`config.mk`:
```
export PLATFORM = ihp-sg13g2
export DESIGN_NAME = uart_tx_arb
export DESIGN_NICKNAME = d
export VERILOG_FILES = /design/src/rtl/uart_tx_arb.sv
export SDC_FILE = /design/constraint.sdc
export NUM_CORES = 1
export LEC_CHECK = 0
export BUFFER_PORTS_ARGS = -buffer_cell sg13g2_buf_2
export CORE_MARGIN = 25
export CORE_UTILIZATION = 55
export DETAILED_ROUTE_END_ITERATION = 8
export PLACE_DENSITY_LB_ADDON = 0.12
export SLEW_MARGIN = 20
export SYNTH_ARGS = -nofsm -noshare
export SYNTH_HDL_FRONTEND = slang
export SYNTH_SLANG_ARGS = --single-unit
```
`constraint.sdc`:
```
create_clock -name i_clk -period 2.2 [get_ports i_clk]
set_clock_uncertainty 0.1 [all_clocks]
set_input_delay 0.22 -clock i_clk [delete_from_list [all_inputs] [get_ports i_clk]]
set_output_delay 0.22 -clock i_clk [all_outputs]
set_load 0.01 [all_outputs]
```
`src/rtl/uart_tx_arb.sv`:
```
// Round-robin sequencer that shares one uart_tx among N_REQ byte sources,
// with multi-byte message locking and a start-to-done watchdog.
module uart_tx_arb #(
    parameter int N_REQ        = 4,
    parameter int TIMEOUT_CLKS = 5000
) (
    input  logic                 i_clk,
    input  logic                 i_rst,
    input  logic [N_REQ-1:0]     i_req,
    input  logic [8*N_REQ-1:0]   i_byte,
    input  logic [N_REQ-1:0]     i_last,
    output logic [N_REQ-1:0]     o_ack,
    output logic [N_REQ-1:0]     o_grant,
    output logic                 o_tx_byte_rdy,
    output logic [7:0]           o_tx_byte,
    input  logic                 i_tx_busy,
    input  logic                 i_tx_done,
    output logic                 o_busy,
    output logic                 o_timeout
);

    localparam int IDX_W = (N_REQ > 1) ? $clog2(N_REQ) : 1;
    localparam int CNT_W = (TIMEOUT_CLKS > 1) ? $clog2(TIMEOUT_CLKS) : 1;

    localparam logic [CNT_W-1:0] CNT_LAST = CNT_W'(TIMEOUT_CLKS - 1);
    localparam logic [CNT_W-1:0] CNT_MAX  = '1;
    localparam logic [IDX_W:0]   N_VAL    = (IDX_W + 1)'(N_REQ);
    localparam logic [IDX_W-1:0] IDX_LAST = IDX_W'(N_REQ - 1);
    localparam logic [N_REQ-1:0] ONE_HOT0 = N_REQ'(1);

    typedef enum logic [1:0] {
        ST_IDLE,
        ST_START,
        ST_WAIT_DONE
    } state_t;

    state_t             state_q, state_d;
    logic               lock_q, lock_d;
    logic [IDX_W-1:0]   owner_q, owner_d;
    logic [IDX_W-1:0]   last_q, last_d;
    logic [N_REQ-1:0]   grant_q, grant_d;
    logic [7:0]         tx_byte_q, tx_byte_d;
    logic [CNT_W-1:0]   cnt_q, cnt_d;
    logic               timeout_pulse;

    logic [7:0]         req_byte [N_REQ];
    logic [IDX_W-1:0]   cand_idx [N_REQ];
    logic [N_REQ-1:0]   cand_ok;
    logic [N_REQ-1:0]   elig;
    logic [N_REQ-1:0]   owner_mask;
    logic               owner_req;
    logic               lock_live;
    logic [IDX_W-1:0]   win_idx;
    logic               win_found;

    genvar gi;

    generate
        for (gi = 0; gi < N_REQ; gi++) begin : g_byte
            assign req_byte[gi] = i_byte[8*gi +: 8];
        end
    endgenerate

    // A lock only restricts eligibility while its owner keeps requesting;
    // a dropped owner request falls back to full arbitration in the same cycle.
    assign owner_mask = ONE_HOT0 << owner_q;
    assign owner_req  = i_req[owner_q];
    assign lock_live  = lock_q & owner_req;
    assign elig       = lock_live ? (i_req & owner_mask) : i_req;

    // Candidate gi is the requester gi+1 positions after the last winner.
    generate
        for (gi = 0; gi < N_REQ; gi++) begin : g_rot
            logic [IDX_W:0] raw;
            assign raw          = {1'b0, last_q} + (IDX_W + 1)'(gi + 1);
            assign cand_idx[gi] = (raw >= N_VAL) ? IDX_W'(raw - N_VAL) : raw[IDX_W-1:0];
            assign cand_ok[gi]  = elig[cand_idx[gi]];
        end
    endgenerate

    always_comb begin
        win_idx   = cand_idx[0];
        win_found = 1'b0;
        for (int i = N_REQ - 1; i >= 0; i--) begin
            if (cand_ok[i]) begin
                win_idx   = cand_idx[i];
                win_found = 1'b1;
            end
        end
    end

    always_comb begin
        state_d       = state_q;
        lock_d        = lock_q;
        owner_d       = owner_q;
        last_d        = last_q;
        grant_d       = grant_q;
        tx_byte_d     = tx_byte_q;
        cnt_d         = cnt_q;
        timeout_pulse = 1'b0;

        case (state_q)
            ST_IDLE: begin
                if (lock_q && !owner_req) begin
                    lock_d  = 1'b0;
                    grant_d = '0;
                end
                if (!i_tx_busy && win_found) begin
                    tx_byte_d = req_byte[win_idx];
                    grant_d   = ONE_HOT0 << win_idx;
                    owner_d   = win_idx;
                    lock_d    = ~i_last[win_idx];
                    last_d    = win_idx;
                    state_d   = ST_START;
                end
            end

            ST_START: begin
                cnt_d   = '0;
                state_d = ST_WAIT_DONE;
            end

            ST_WAIT_DONE: begin
                if (cnt_q != CNT_MAX) begin
                    cnt_d = cnt_q + 1'b1;
                end
                // A done pulse in the final watchdog cycle still counts as success.
                if (i_tx_done) begin
                    state_d = ST_IDLE;
                    if (!lock_q) begin
                        grant_d = '0;
                    end
                end else if (cnt_q == CNT_LAST) begin
                    timeout_pulse = 1'b1;
                    lock_d        = 1'b0;
                    grant_d       = '0;
                    state_d       = ST_IDLE;
                end
            end

            default: begin
                state_d = ST_IDLE;
            end
        endcase
    end

    always_ff @(posedge i_clk) begin
        if (i_rst) begin
            state_q   <= ST_IDLE;
            lock_q    <= 1'b0;
            owner_q   <= '0;
            last_q    <= IDX_LAST;
            grant_q   <= '0;
            tx_byte_q <= 8'h00;
            cnt_q     <= '0;
        end else begin
            state_q   <= state_d;
            lock_q    <= lock_d;
            owner_q   <= owner_d;
            last_q    <= last_d;
            grant_q   <= grant_d;
            tx_byte_q <= tx_byte_d;
            cnt_q     <= cnt_d;
        end
    end

    assign o_tx_byte_rdy = (state_q == ST_START);
    assign o_ack         = (state_q == ST_START) ? grant_q : '0;
    assign o_grant       = grant_q;
    assign o_tx_byte     = tx_byte_q;
    assign o_busy        = (state_q != ST_IDLE);
    assign o_timeout     = timeout_pulse;

endmodule

```
* After elaboration in Yosys (flattened, before gate mapping)
Cells that the tools add are included.
** Storage, ports and cells
- ROM bits :: 0
- Latch bits :: 0
- Output and inout port bits :: 19
- Register bits :: 32
- Memories kept :: 0
- Bits of input ports :: 44
- Memory bits (writable) :: 0
- Logic and storage cells :: 106
** Cells by class
- Reductions and logical operators :: 13
- Add/sub/neg operators :: 9
- Muxes and demuxes :: 49
- Divide/modulo/power cells :: 0
- Bitwise operators :: 4
- Shift operators :: 2
- Equal/unequal tests :: 11
- Magnitude comparators :: 11
- Multipliers :: 0
** Operator list (count)
- 4-bit two-way mux :: 7
- 13-bit case mux with 2 select lines :: 1
- 2-bit two-way mux :: 11
- 2-bit by 3-bit less-than comparator with 1-bit output, second input constant :: 6
- 1-bit two-way mux :: 17
- 8-bit binary-select mux with 2-bit select :: 1
- 8-bit two-way mux :: 2
- 3-bit greater-or-equal comparator, second input constant :: 5
- 13-bit by 1-bit adder with 13-bit output, second input constant :: 1
- 13-bit equality test, second input constant :: 1
- 13-bit two-way mux :: 1
- 13-bit inequality test, second input constant :: 1
- 1-bit binary-select mux with 2-bit select :: 6
- 3-bit inequality test, second input constant :: 3
- 2-bit inequality test, second input constant :: 4
- 4-bit case mux with 2 select lines :: 1
- 4-bit AND reduction :: 2
- 1-bit by 2-bit << shifter with 4-bit output, first input constant :: 2
- 2-bit by 1-bit subtractor with 2-bit output, second input constant :: 4
- 2-bit by 2-bit adder with 3-bit output, second input constant :: 2
- 2-bit case mux with 3 select lines :: 1
- 2-bit AND reduction :: 3
- 2-bit nonzero test :: 3
- 4-bit bitwise AND :: 1
- 11 further kinds :: 13

* Longest topological paths before layout
Gate-level depths: netlist of run 1.
- Word-level depth :: 15
- Depth in mapped cells :: 9

* Least setup slack after synthesis of run 1
OpenSTA, ideal clock, no wires.
- Path type :: register to register
- Start point :: register owner_q[1]
- End point :: register tx_byte_q[1], in the netlist o_tx_byte[1]
- Path slack :: 0.556 ns
- Required time :: 1.968 ns
- Library setup time :: 0.132 ns
- Arrival time :: 1.412 ns
- Period minus slack after synthesis :: 1.644 ns
- Stages on the path, launching flop included :: 10
- Path buffers :: 2
- Path through :: dfrbpq_1 buf_8 mux2_2 a221oi_1 a21o_1 a21oi_1 buf_4 o21ai_1 a21o_1 nand4_1
** Between the ends
- Longest elaborated chain between the ends :: 14
- Elaborated cells between the ends (all ways) :: 28
- Classes of those cells :: shift (1); mux (22); bitwise (3); reduce/logical (2)
** RTL lines
- start: declaration :: line 39 : logic [IDX_W-1:0] owner_q, owner_d;
- start signal: assignment :: line 159 : owner_q <= owner_d;
- 1-bit binary-select mux with 2-bit select :: line 67 : assign owner_req = i_req[owner_q];
- 1-bit two-way mux (not written as such) :: line 67
- 1-bit bitwise AND :: line 68 : assign lock_live = lock_q & owner_req;
- 4-bit two-way mux * :: line 69 : assign elig = lock_live ? (i_req & owner_mask) : i_req;
- 1-bit binary-select mux with 2-bit select :: line 77 : assign cand_ok[gi] = elig[cand_idx[gi]];
- 1-bit two-way mux (not written as such) :: line 77
- 2-bit two-way mux (4 in series) :: line 85 : if (cand_ok[i]) begin
- 2-bit NOT with 3-bit output (not written as such) :: line 109 : tx_byte_d = req_byte[win_idx];
- 8-bit binary-select mux with 2-bit select :: line 109
- 8-bit two-way mux (not written as such) (2 in series) :: line 109
- end signal: assignment :: line 162 : tx_byte_q <= tx_byte_d;
- end: declaration :: line 42 : logic [7:0] tx_byte_q, tx_byte_d;
Mark *: on every way between the ends. The rest lies on a longest branch, timed or not. The select of a mux whose other input is x is not followed.
A chain may end at the register's enable or synchronous reset.

* Final worst setup path of run 1
- Start point :: register owner_q[0]
- End point :: register tx_byte_q[4], in the netlist o_tx_byte[4]
Same word-level chain as after synthesis.

==> flow_summary_export.csv, run 1 <==
group,metric,value,unit
drt,wl_per_cell,23.0,um
cells_and_area,layout-drive-gt1-share,18.5,%
sta,maxSlewViolCount,0,
worst_hold_path,hold_path_class,"in -> reg",
synth,postSynthRegisterBits,32,
cts,htree_levels,3,
sta,share_of_the_clock_period_used_by_the_worst_path_after_layout,91.5,%
critical_path,data_arrival_time_of_the_worst_path,2010,ps
run,cap_violations,0,
place,placed_area,5060,sq um
sta,grt_setup_unrepaired,"false",
place,finalWeightedCongestion,0.536,
critical_path,worst-path-max-fanout,8,
floorplanning,die_span_y,138,um
critical_path,criticalPathCategory,"reg -> reg",
cells_and_area,multi_input_area,2420,sq um
drt,num_vias,2465,
cts,postCtsHoldBufs,0,
place,hpwlAfterDp,7940,um
floorplanning,io_pins,63,
critical_path,number_of_cell_instances_on_the_worst_register_to_register_path,9,
critical_path,r2r_slack,190,ps
cts,clk_latency,210,ps
cells_and_area,layout.nets,462,
synth,share_of_the_yosys_chip_area_belonging_to_registers,36.4,%
cts,root_buffer_master,"sg13g2_buf_4",
global_route,grt_antenna_before_repair,0,
cts,cts_setup_buffers,0,
global_route,vias_in_the_first_global_route,2459,
cells_and_area,syn_to_final_growth,20.5,%
sta,slew_headroom,84.6,%
worst_hold_path,hold-path-cell-count,2,
critical_path,crit_path_required_time,2190,ps
sta,worst_pin_slew,385,ps
critical_path,critical_path.endpoint_type,"register",
global_route,globalRoute.totalOverflow,0,
synth,netlist_area,4310,sq um
drt,detail_route.vias_per_cell,5.93,
pwr,static_leak,0.168,uW
cells_and_area,layout.cells.most_common_list,"sg13g2_buf_2 (62), sg13g2_dfrbpq_1 (32), sg13g2_tiehi (32)",
cells_and_area,fillers,432,
critical_path,worst_r2r_endpoint,"o_tx_byte[4]",
drt,dr.first_iter.drc_count,159,
synth,synth-main-ff-cell,"sg13g2_dfrbpq_1",
cells_and_area,register_cell_area_after_layout,1570,sq um
pwr,powerDensity,281,nW/um^2
synth,yosysUniqueCellTypes,32,
cells_and_area,commonest_non_fill_non_tap_cell_in_the_layout,"sg13g2_buf_2",
cts,cts.sink_count,32,
critical_path,cp-start-kind,"register",
global_route,combined_global_route_utilization_of_all_metal_layers,6.84,%
status,outcome,"completed",
drt,drc_errors,0,
place,numPortBuffers,62,
synth,synthesized_area_per_cell,14.0,sq um
floorplanning,width_of_the_die,138,um
global_route,grt_pass1_wl,15200,um
floorplanning,floorplan.initialDensity,56.4,%
sta,setup_viol_count_final,0,
floorplanning,floorplan.rows,23,
floorplanning,die_area,19200,sq um
critical_path,critical_path.endpoint,"o_tx_byte[4]",
cts,tritoncts.num_buffers,9,
cells_and_area,post-route-cell-area,5190,sq um
sta,final_period_minus_worst_setup_slack,2010,ps
cts,tritoncts,"done",
drt,final_antenna_net_count,0,
cts,clkTransAtPathRegs,40,ps
drt,drt_wl_total,9560,um
floorplanning,core,7640,sq um
sta,drv_fanout,0,
sta,tns,0,ps
sta,achievable-frequency,0.497,GHz
critical_path,r2r-start,"owner_q[0]",
cts,clock_path_buffers,2,
synth,post_synth_inst_count,307,
cts,cts-resized-gates,0,
critical_path,worst_setup_path_startpoint,"owner_q[0]",
pwr,peakVddDrop,0.00274,V
sta,final_number_of_hold_violating_endpoints,0,
drt,first_pass_iters,4,
floorplanning,n_tap_cell,0,
synth,synth-warning-count,1,
cells_and_area,number_of_antenna_diodes,0,
global_route,pin_count_of_the_biggest_net_entering_global_routing,9,
-- cell type report --
type / instances / area share (%)
sequential: 32 / 30.2
inverter: 11 / 1.15
timing repair buffer: 91 / 15.0
clock buffer: 9 / 2.52
multi-input combinational: 241 / 46.6
tie: 32 / 4.48
-- how the worst min path moves through the flow --
stage | from | to | slack, ps
6_report | i_tx_busy | state_q[0] | 90
5_1_grt | i_tx_busy | state_q[0] | 90
4_1_cts | i_tx_busy | state_q[0] | 80
3_5_place_dp | cnt_q[6] | cnt_q[6] | 180
3_3_place_gp | cnt_q[6] | cnt_q[6] | 180
2_1_floorplan | cnt_q[6] | cnt_q[6] | 160
-- cell families after synthesis --
kind of cell    share of synthesized area (%)
simple gates                             36.9
compound gates                           16.1
buf+inv                                  7.29
flops                                    36.4
xor+xnor                                 1.35
mux                                      1.77
other cells                             0.169
-- through the flow --
step	setup slack (ps)	hold slack, ps	utilization [%]	instances	power [uW]
floorplan	556	164	-	338	1090
global placement	278	176	66.2	407	1180
detailed placement	212	185	66.2	407	1180
CTS	200	82.6	67.9	416	1470
global route	25.1	87.4	67.9	416	1530
finish	187	87.5	67.9	416	1460
-- flip-flops by register name (all words and copies together) (netlist names) --
name and count:
cnt_q 13, last_q 2, lock_q 1, o_grant 4
o_tx_byte 8, owner_q 2, state_q 2
-- cell usage after synthesis (all sizes together), types with 2 or more instances --
| master | instances | area share, % |
|---|---|---|
| a21oi | 26 | 5.5 |
| nor3 | 13 | 3.1 |
| nand3 | 13 | 2.7 |
| nand2 | 27 | 4.6 |
| nand4 | 28 | 7.1 |
| buf | 22 | 5.9 |
| and3 | 2 | 0.59 |
| or2 | 4 | 0.84 |
| and2 | 15 | 3.2 |
| inv | 11 | 1.4 |
| xor2 | 4 | 1.3 |
| nor2 | 14 | 2.4 |
| or4 | 2 | 0.67 |
| nand2b | 5 | 1.1 |
| dfrbpq | 32 | 36 |
| nand3b | 16 | 4.7 |
| nor4 | 4 | 1.0 |
| a21o | 12 | 3.5 |
| nor2b | 23 | 4.9 |
| o21ai | 23 | 4.8 |
| mux2 | 2 | 0.88 |
| a221oi | 6 | 2.0 |
-- power by group --
group	internal [uW]	switching, uW
Sequential	845	23.3
Clock	149	132
Combinational	136	173
Total	1130	328
-- critical path, stage by stage, from the launching register on --
cell	delay (ps)
sg13g2_dfrbpq_1	240
sg13g2_and2_1	190
sg13g2_a221oi_1	220
sg13g2_or2_1	180
sg13g2_a221oi_1	240
sg13g2_buf_1	200
sg13g2_buf_1	180
sg13g2_nand3b_1	110
sg13g2_a21o_1	130
sg13g2_nand4_1	100
-- routing by layer --
layer   GRT usage, %  vias up  wire (um)
Metal5             0        -          0
Metal4             0        0        302
Metal3          10.3       52       4180
Metal2          17.9     1102       5080
Metal1             -     1311          -
(Power assumes the default switching activity.)
==> run 2: changes to the inputs <==
--- a/config.mk
+++ b/config.mk
@@ -6,10 +6,10 @@
 export NUM_CORES = 1
 export LEC_CHECK = 0
 export BUFFER_PORTS_ARGS = -buffer_cell sg13g2_buf_2
-export CORE_MARGIN = 25
+export CORE_MARGIN = 20
 export CORE_UTILIZATION = 55
 export DETAILED_ROUTE_END_ITERATION = 8
-export PLACE_DENSITY_LB_ADDON = 0.12
+export PLACE_DENSITY = 0.81
 export SLEW_MARGIN = 20
 export SYNTH_ARGS = -nofsm -noshare
 export SYNTH_HDL_FRONTEND = slang
==> run 2 against run 1 <==
Critical path depth increased by 1; die area decreased by 14%; global-route usage increased by 1.4 points; critical path type unchanged.
==> flow_summary_export.csv, run 2 (same netlist as run 1, synthesis figures left out) <==
group,metric,value,unit
status,outcome,"completed",
sta,worst_pin_slew,341,ps
global_route,grt_pass1_wl,15400,um
drt,dr.first_iter.drc_count,144,
worst_hold_path,hold_path_class,"in -> reg",
critical_path,number_of_cell_instances_on_the_worst_register_to_register_path,10,
cts,clk_latency,210,ps
pwr,power.sequential.fraction,59.5,%
sta,final_number_of_hold_violating_endpoints,0,
sta,tns,0,ps
critical_path,criticalPathCategory,"reg -> reg",
cts,cts-resized-gates,0,
critical_path,data_arrival_time_of_the_worst_path,1920,ps
place,finalWeightedCongestion,0.549,
cts,cts_setup_buffers,0,
place,numPortBuffers,62,
sta,slew_headroom,86.4,%
pwr,total_switching_power,334,uW
drt,final_antenna_net_count,0,
sta,final_period_minus_worst_setup_slack,1950,ps
pwr,switching_share,22.8,%
sta,setup_viol_count_final,0,
drt,detail_route.vias_per_cell,6.02,
cells_and_area,layout.cells.most_common_list,"sg13g2_buf_2 (65), sg13g2_dfrbpq_1 (32), sg13g2_tiehi (32)",
cells_and_area,layout.nets,460,
floorplanning,core,7300,sq um
sta,grt_setup_unrepaired,"false",
drt,metal3_wire_length,4000,um
cts,postCtsHoldBufs,0,
drt,first_pass_iters,4,
critical_path,crit_path_required_time,2170,ps
pwr,static_leak,0.154,uW
run,cap_violations,0,
drt,routed-wl-metal4,378,um
pwr,share_comb_of_total_power,21.0,%
cells_and_area,fin_util,70.8,%
floorplanning,width_of_the_die,128,um
pwr,peakVddDrop,0.00299,V
cts,tritoncts.num_buffers,9,
pwr,power.share.clock,19.5,%
critical_path,r2r-start,"owner_q[1]",
floorplanning,floorplan.rows,22,
pwr,powerDensity,282,nW/um^2
global_route,globalRoute.totalOverflow,0,
cts,root_buffer_master,"sg13g2_buf_4",
floorplanning,io_pins,63,
global_route,pin_count_of_the_biggest_net_entering_global_routing,9,
worst_hold_path,worst_hold_startpoint,"i_rst",
critical_path,worst_r2r_endpoint,"o_tx_byte[2]",
cts,clock_path_buffers,2,
global_route,grt_antenna_before_repair,0,
critical_path,worst-path-max-fanout,8,
worst_hold_path,hold-path-cell-count,2,
cts,clkTransAtPathRegs,40,ps
drt,num_vias,2494,
sta,achievable-frequency,0.513,GHz
cells_and_area,largest_register,"cnt_q",
drt,drt_wl_total,9530,um
place,hpwlAfterDp,7800,um
critical_path,critical_path.endpoint_type,"register",
sta,maxSlewViolCount,0,
drt,drc_errors,0,
floorplanning,n_tap_cell,0,
worst_hold_path,whs_endpoint,"cnt_q[12]",
global_route,vias_in_the_first_global_route,2517,
floorplanning,die_area,16500,sq um
global_route,combined_global_route_utilization_of_all_metal_layers,8.25,%
cells_and_area,post-route-cell-area,5170,sq um
pwr,intPower,1130,uW
drt,wirelength_metal2,5150,um
cts,cts.sink_count,32,
sta,drv_fanout,0,
critical_path,cp-start-kind,"register",
drt,wl_per_cell,23.0,um
cells_and_area,number_of_antenna_diodes,0,
floorplanning,floorplan.initialDensity,58.9,%
critical_path,r2r_slack,250,ps
cells_and_area,largest_register_ff_count,13,
cts,htree_levels,3,
place,placed_area,5020,sq um
cells_and_area,commonest_non_fill_non_tap_cell_in_the_layout,"sg13g2_buf_2",
floorplanning,die_span_y,128,um
sta,share_of_the_clock_period_used_by_the_worst_path_after_layout,88.6,%
cells_and_area,layout-drive-gt1-share,19.1,%
cts,tritoncts,"done",
cells_and_area,syn_to_final_growth,20.1,%
## run 2: power by group through the flow
stage | clock network [uW] | registers (uW) | logic [uW]
after floorplan | 0 | 876 | 216
after global placement | 0 | 877 | 296
after detailed placement | 0 | 878 | 302
after CTS | 289 | 869 | 303
after global routing | 311 | 873 | 340
final | 285 | 869 | 307
## run 2: final cells by class
class                   count  area (sq um)
clock buffers               9           131
fillers                   375          2130
inverters                  11          59.9
multi-input cells         241          2420
flip-flops and latches     32          1570
tie cells                  32           232
repair buffers             89           764
## run 2: routing by layer
layer / part of all wire, % / global-route usage [%] / vias to the layer above
Metal5: 0 / 0 / -
Metal4: 4.0 / 0.0290 / 0
Metal3: 42 / 12.6 / 65
Metal2: 54 / 21.4 / 1121
Metal1: - / - / 1308
## run 2: stage by stage
stage	hold slack (ps)	worst slack (ps)	std cells	total power (uW)
after global routing	71.2	38.3	414	1520
after CTS	68.3	197	412	1460
final	71.2	251	414	1460
after global placement	175	312	403	1170
after floorplan	164	556	338	1090
after detailed placement	194	201	403	1180
## run 2: worst max-delay path, cell delays in order, from the launching register on
cell and delay, ps:
sg13g2_dfrbpq_1 230, sg13g2_buf_1 170, sg13g2_nand3_1 110, sg13g2_a221oi_1 190, sg13g2_nand2b_1 90, sg13g2_a221oi_1 210
sg13g2_buf_1 180, sg13g2_buf_1 180, sg13g2_nand3b_1 110, sg13g2_a21o_1 110, sg13g2_nand4_1 120
## run 2: worst max path at each step
stage	start	end	slack (ps)	cells after the start
final	owner_q[1]	o_tx_byte[2]	250	10
after global routing	owner_q[1]	o_tx_byte[2]	40	10
after CTS	owner_q[1]	o_tx_byte[2]	200	9
after detailed placement	i_req[0]	o_tx_byte[2]	200	10
after global placement	i_req[1]	o_tx_byte[1]	310	9
after floorplan	owner_q[1]	o_tx_byte[1]	560	9
==> run 3: changes to the inputs <==
==> config.mk (replaced) <==
export PLATFORM = ihp-sg13g2
export DESIGN_NAME = uart_tx_arb
export DESIGN_NICKNAME = d
export VERILOG_FILES = /design/src/rtl/uart_tx_arb.sv
export SDC_FILE = /design/constraint.sdc
export NUM_CORES = 1
export LEC_CHECK = 0
export ABC_AREA = 1
export BUFFER_PORTS_ARGS = -buffer_cell sg13g2_buf_2
export CORE_MARGIN = 20
export CORE_UTILIZATION = 54
export DETAILED_ROUTE_END_ITERATION = 8
export PLACE_DENSITY = 0.86
export SLEW_MARGIN = 0
export SYNTH_ARGS = -nofsm -noshare
export SYNTH_HDL_FRONTEND = slang
export SYNTH_SLANG_ARGS = --single-unit
==> run 3 against run 2 <==
Non-clock buffer count shrank 7; count of clock-buffer cells in the layout stayed put; combinational power grew 100%; first-iteration DRC count decreased by 56%; utilization up 3.0 points; highest routed layer unchanged.
==> flow_summary_export.csv, run 3 <==
group,metric,value,unit
synth,synth-main-ff-cell,"sg13g2_dfrbpq_1",
drt,num_vias,2299,
synth,synth.largest_area_cell,"sg13g2_dfrbpq_1",
cts,cts.sink_count,32,
floorplanning,floorplan.rows,21,
cts,tritoncts,"done",
cts,clock_path_buffers,2,
synth,yosys.cell_count.top_type,"sg13g2_nand2_1",
drt,first_pass_iters,4,
cells_and_area,commonest_non_fill_non_tap_cell_in_the_layout,"sg13g2_nand2_1",
cells_and_area,syn_to_final_growth,27.0,%
critical_path,r2r-start,"owner_q[1]",
place,finalWeightedCongestion,0.611,
floorplanning,width_of_the_die,125,um
sta,setup_viol_count_final,0,
run,cap_violations,0,
sta,worst_pin_slew,257,ps
sta,maxSlewViolCount,0,
cells_and_area,fillers,340,
cells_and_area,layout.cells.most_common_list,"sg13g2_nand2_1 (84), sg13g2_buf_2 (66), sg13g2_a21oi_1 (37)",
synth,post_synth_inst_count,316,
synth,top_area_cells_in_the_synthesized_netlist,"sg13g2_dfrbpq_1 (40%), sg13g2_nand2_1 (16%), sg13g2_a21oi_1 (8.8%), sg13g2_nand3_1 (6.3%), sg13g2_nor2_1 (4.8%)",
synth,yosysUniqueCellTypes,25,
cells_and_area,fin_util,73.8,%
drt,detail_route.vias_per_cell,5.32,
sta,slew_headroom,89.8,%
synth,netlist_area,3900,sq um
synth,synth-warning-count,1,
critical_path,worst-path-max-fanout,7,
cells_and_area,post-route-cell-area,4950,sq um
critical_path,critical_path.endpoint_type,"register",
critical_path,cp-start-kind,"register",
drt,metal3_wire_length,4000,um
global_route,vias_in_the_first_global_route,2361,
worst_hold_path,hold_path_class,"in -> reg",
synth,yosys.area.top_type_share,40.2,%
place,numPortBuffers,62,
place,hpwlAfterDp,7100,um
critical_path,crit_path_required_time,2190,ps
floorplanning,die_span_y,125,um
sta,drv_fanout,0,
sta,final_period_minus_worst_setup_slack,2030,ps
synth,synthesized_area_per_cell,12.3,sq um
cts,clk_latency,210,ps
cells_and_area,register_cell_area_after_layout,1570,sq um
sta,achievable-frequency,0.491,GHz
global_route,combined_global_route_utilization_of_all_metal_layers,7.56,%
pwr,peakVddDrop,0.00370,V
floorplanning,n_tap_cell,0,
cts,htree_levels,3,
status,outcome,"completed",
pwr,static_leak,0.132,uW
drt,final_antenna_net_count,0,
sta,final.hold.worst_slack,83.9,ps
cells_and_area,layout-drive-gt1-share,23.6,%
global_route,pin_count_of_the_biggest_net_entering_global_routing,9,
floorplanning,floorplan.initialDensity,58.1,%
cells_and_area,layout.nets,478,
drt,top_signal_layer_used,"Metal4",
drt,wirelength_metal2,4400,um
drt,dr.first_iter.drc_count,64,
cells_and_area,largest_register_ff_count,13,
cells_and_area,multi_input_area,2100,sq um
drt,wl_per_cell,19.9,um
global_route,grt_pass1_wl,13600,um
floorplanning,io_pins,63,
cts,tritoncts.num_buffers,9,
synth,synth_common_cells,"sg13g2_nand2_1 (87), sg13g2_a21oi_1 (38), sg13g2_dfrbpq_1 (32), sg13g2_inv_1 (30), sg13g2_nand3_1 (27)",
cts,clkTransAtPathRegs,40,ps
cts,root_buffer_master,"sg13g2_buf_4",
synth,share_of_the_yosys_chip_area_belonging_to_registers,40.2,%
floorplanning,core,6710,sq um
critical_path,criticalPathCategory,"reg -> reg",
critical_path,data_arrival_time_of_the_worst_path,2030,ps
cells_and_area,largest_register,"cnt_q",
sta,share_of_the_clock_period_used_by_the_worst_path_after_layout,92.5,%
sta,timing.final.ws_setup,165,ps
critical_path,worst_setup_path_startpoint,"owner_q[1]",
place,dp_worst_slack,40.6,ps
sta,final_number_of_hold_violating_endpoints,0,
pwr,powerDensity,365,nW/um^2
drt,drt_wl_total,8600,um
drt,routed-wl-metal4,207,um
cells_and_area,number_of_antenna_diodes,0,
worst_hold_path,worst_hold_startpoint,"i_rst",
global_route,globalRoute.totalOverflow,0,
floorplanning,die_area,15600,sq um
place,placed_area,4740,sq um
global_route,grt_antenna_before_repair,0,
synth,postSynthRegisterBits,32,
drt,drc_errors,0,
[run 3: cell count changes after synthesis, sizes merged, moves of 12 or more]
cell / previous run / this run
a21oi: 26 / 38
and2: 15 / 0
buf: 22 / 6
inv: 11 / 33
nand2: 27 / 93
nand3: 13 / 27
nand3b: 16 / 0
nand4: 28 / 3
nor2: 14 / 36
[run 3: where the power goes]
group          internal, uW  switching [uW]
clock                   149             128
sequential              869            35.0
combinational           248             379
[run 3: cell families after synthesis]
logic type,after synthesis,synth area share (%)
flops,32,40.2
compound gates,59,14.1
buf+inv,39,6.01
other cells,1,0.186
simple gates,184,39.1
xor+xnor,1,0.373
[run 3: worst paths after layout]
path	cells after the start	endpoint	slack (ps)
worst max-delay path	21	o_tx_byte[5]	170
worst min-delay path	2	o_grant[2]	80
worst max register to register	21	o_tx_byte[5]	170
worst min register to register	2	cnt_q[1]	200
[run 3: per-stage QoR]
stage	cells	total power [uW]	TNS, ps
after global routing	432	1910	-157
final	432	1810	0
after CTS	425	1750	0
after detailed placement	416	1470	0
after global placement	416	1450	0
after floorplan	347	1280	0
[run 3: timing repair]
action | 4_1_cts | 5_1_grt
hold buffers | 0 | 0
setup endpoints to repair | 0 | 15
setup buffers | 0 | 7
resized for setup | 0 | 8
[run 3: layer usage]
layer	track usage, %	vias up
Metal5	0	-
Metal4	0	0
Metal1	-	1256
Metal3	12.9	35
Metal2	18.0	1008
[run 3: layout make-up]
cell class	instances	share of cell area, %
sequential	32	31.7
inverter	33	3.82
clock buffer	9	2.64
tie	32	4.70
multi-input combinational	244	42.5
timing repair buffer	82	14.6
[run 3: worst max-delay path, stage by stage (launching register included)]
cell	delay, ps
sg13g2_dfrbpq_1	240
sg13g2_inv_1	80
sg13g2_nand2_1	50
sg13g2_nand2_1	60
sg13g2_nand2_2	70
sg13g2_nand3_1	110
sg13g2_buf_1	110
sg13g2_nand3_1	50
sg13g2_nand2_1	80
sg13g2_nand2_1	60
sg13g2_nand2_1	60
sg13g2_nand2_1	70
sg13g2_nand2_1	90
sg13g2_nand2_1	70
sg13g2_nand2_2	100
sg13g2_nor2_2	110
sg13g2_buf_2	120
sg13g2_buf_1	90
sg13g2_nand2_1	50
sg13g2_nand3_1	50
sg13g2_nor2b_1	40
sg13g2_nor2_1	50
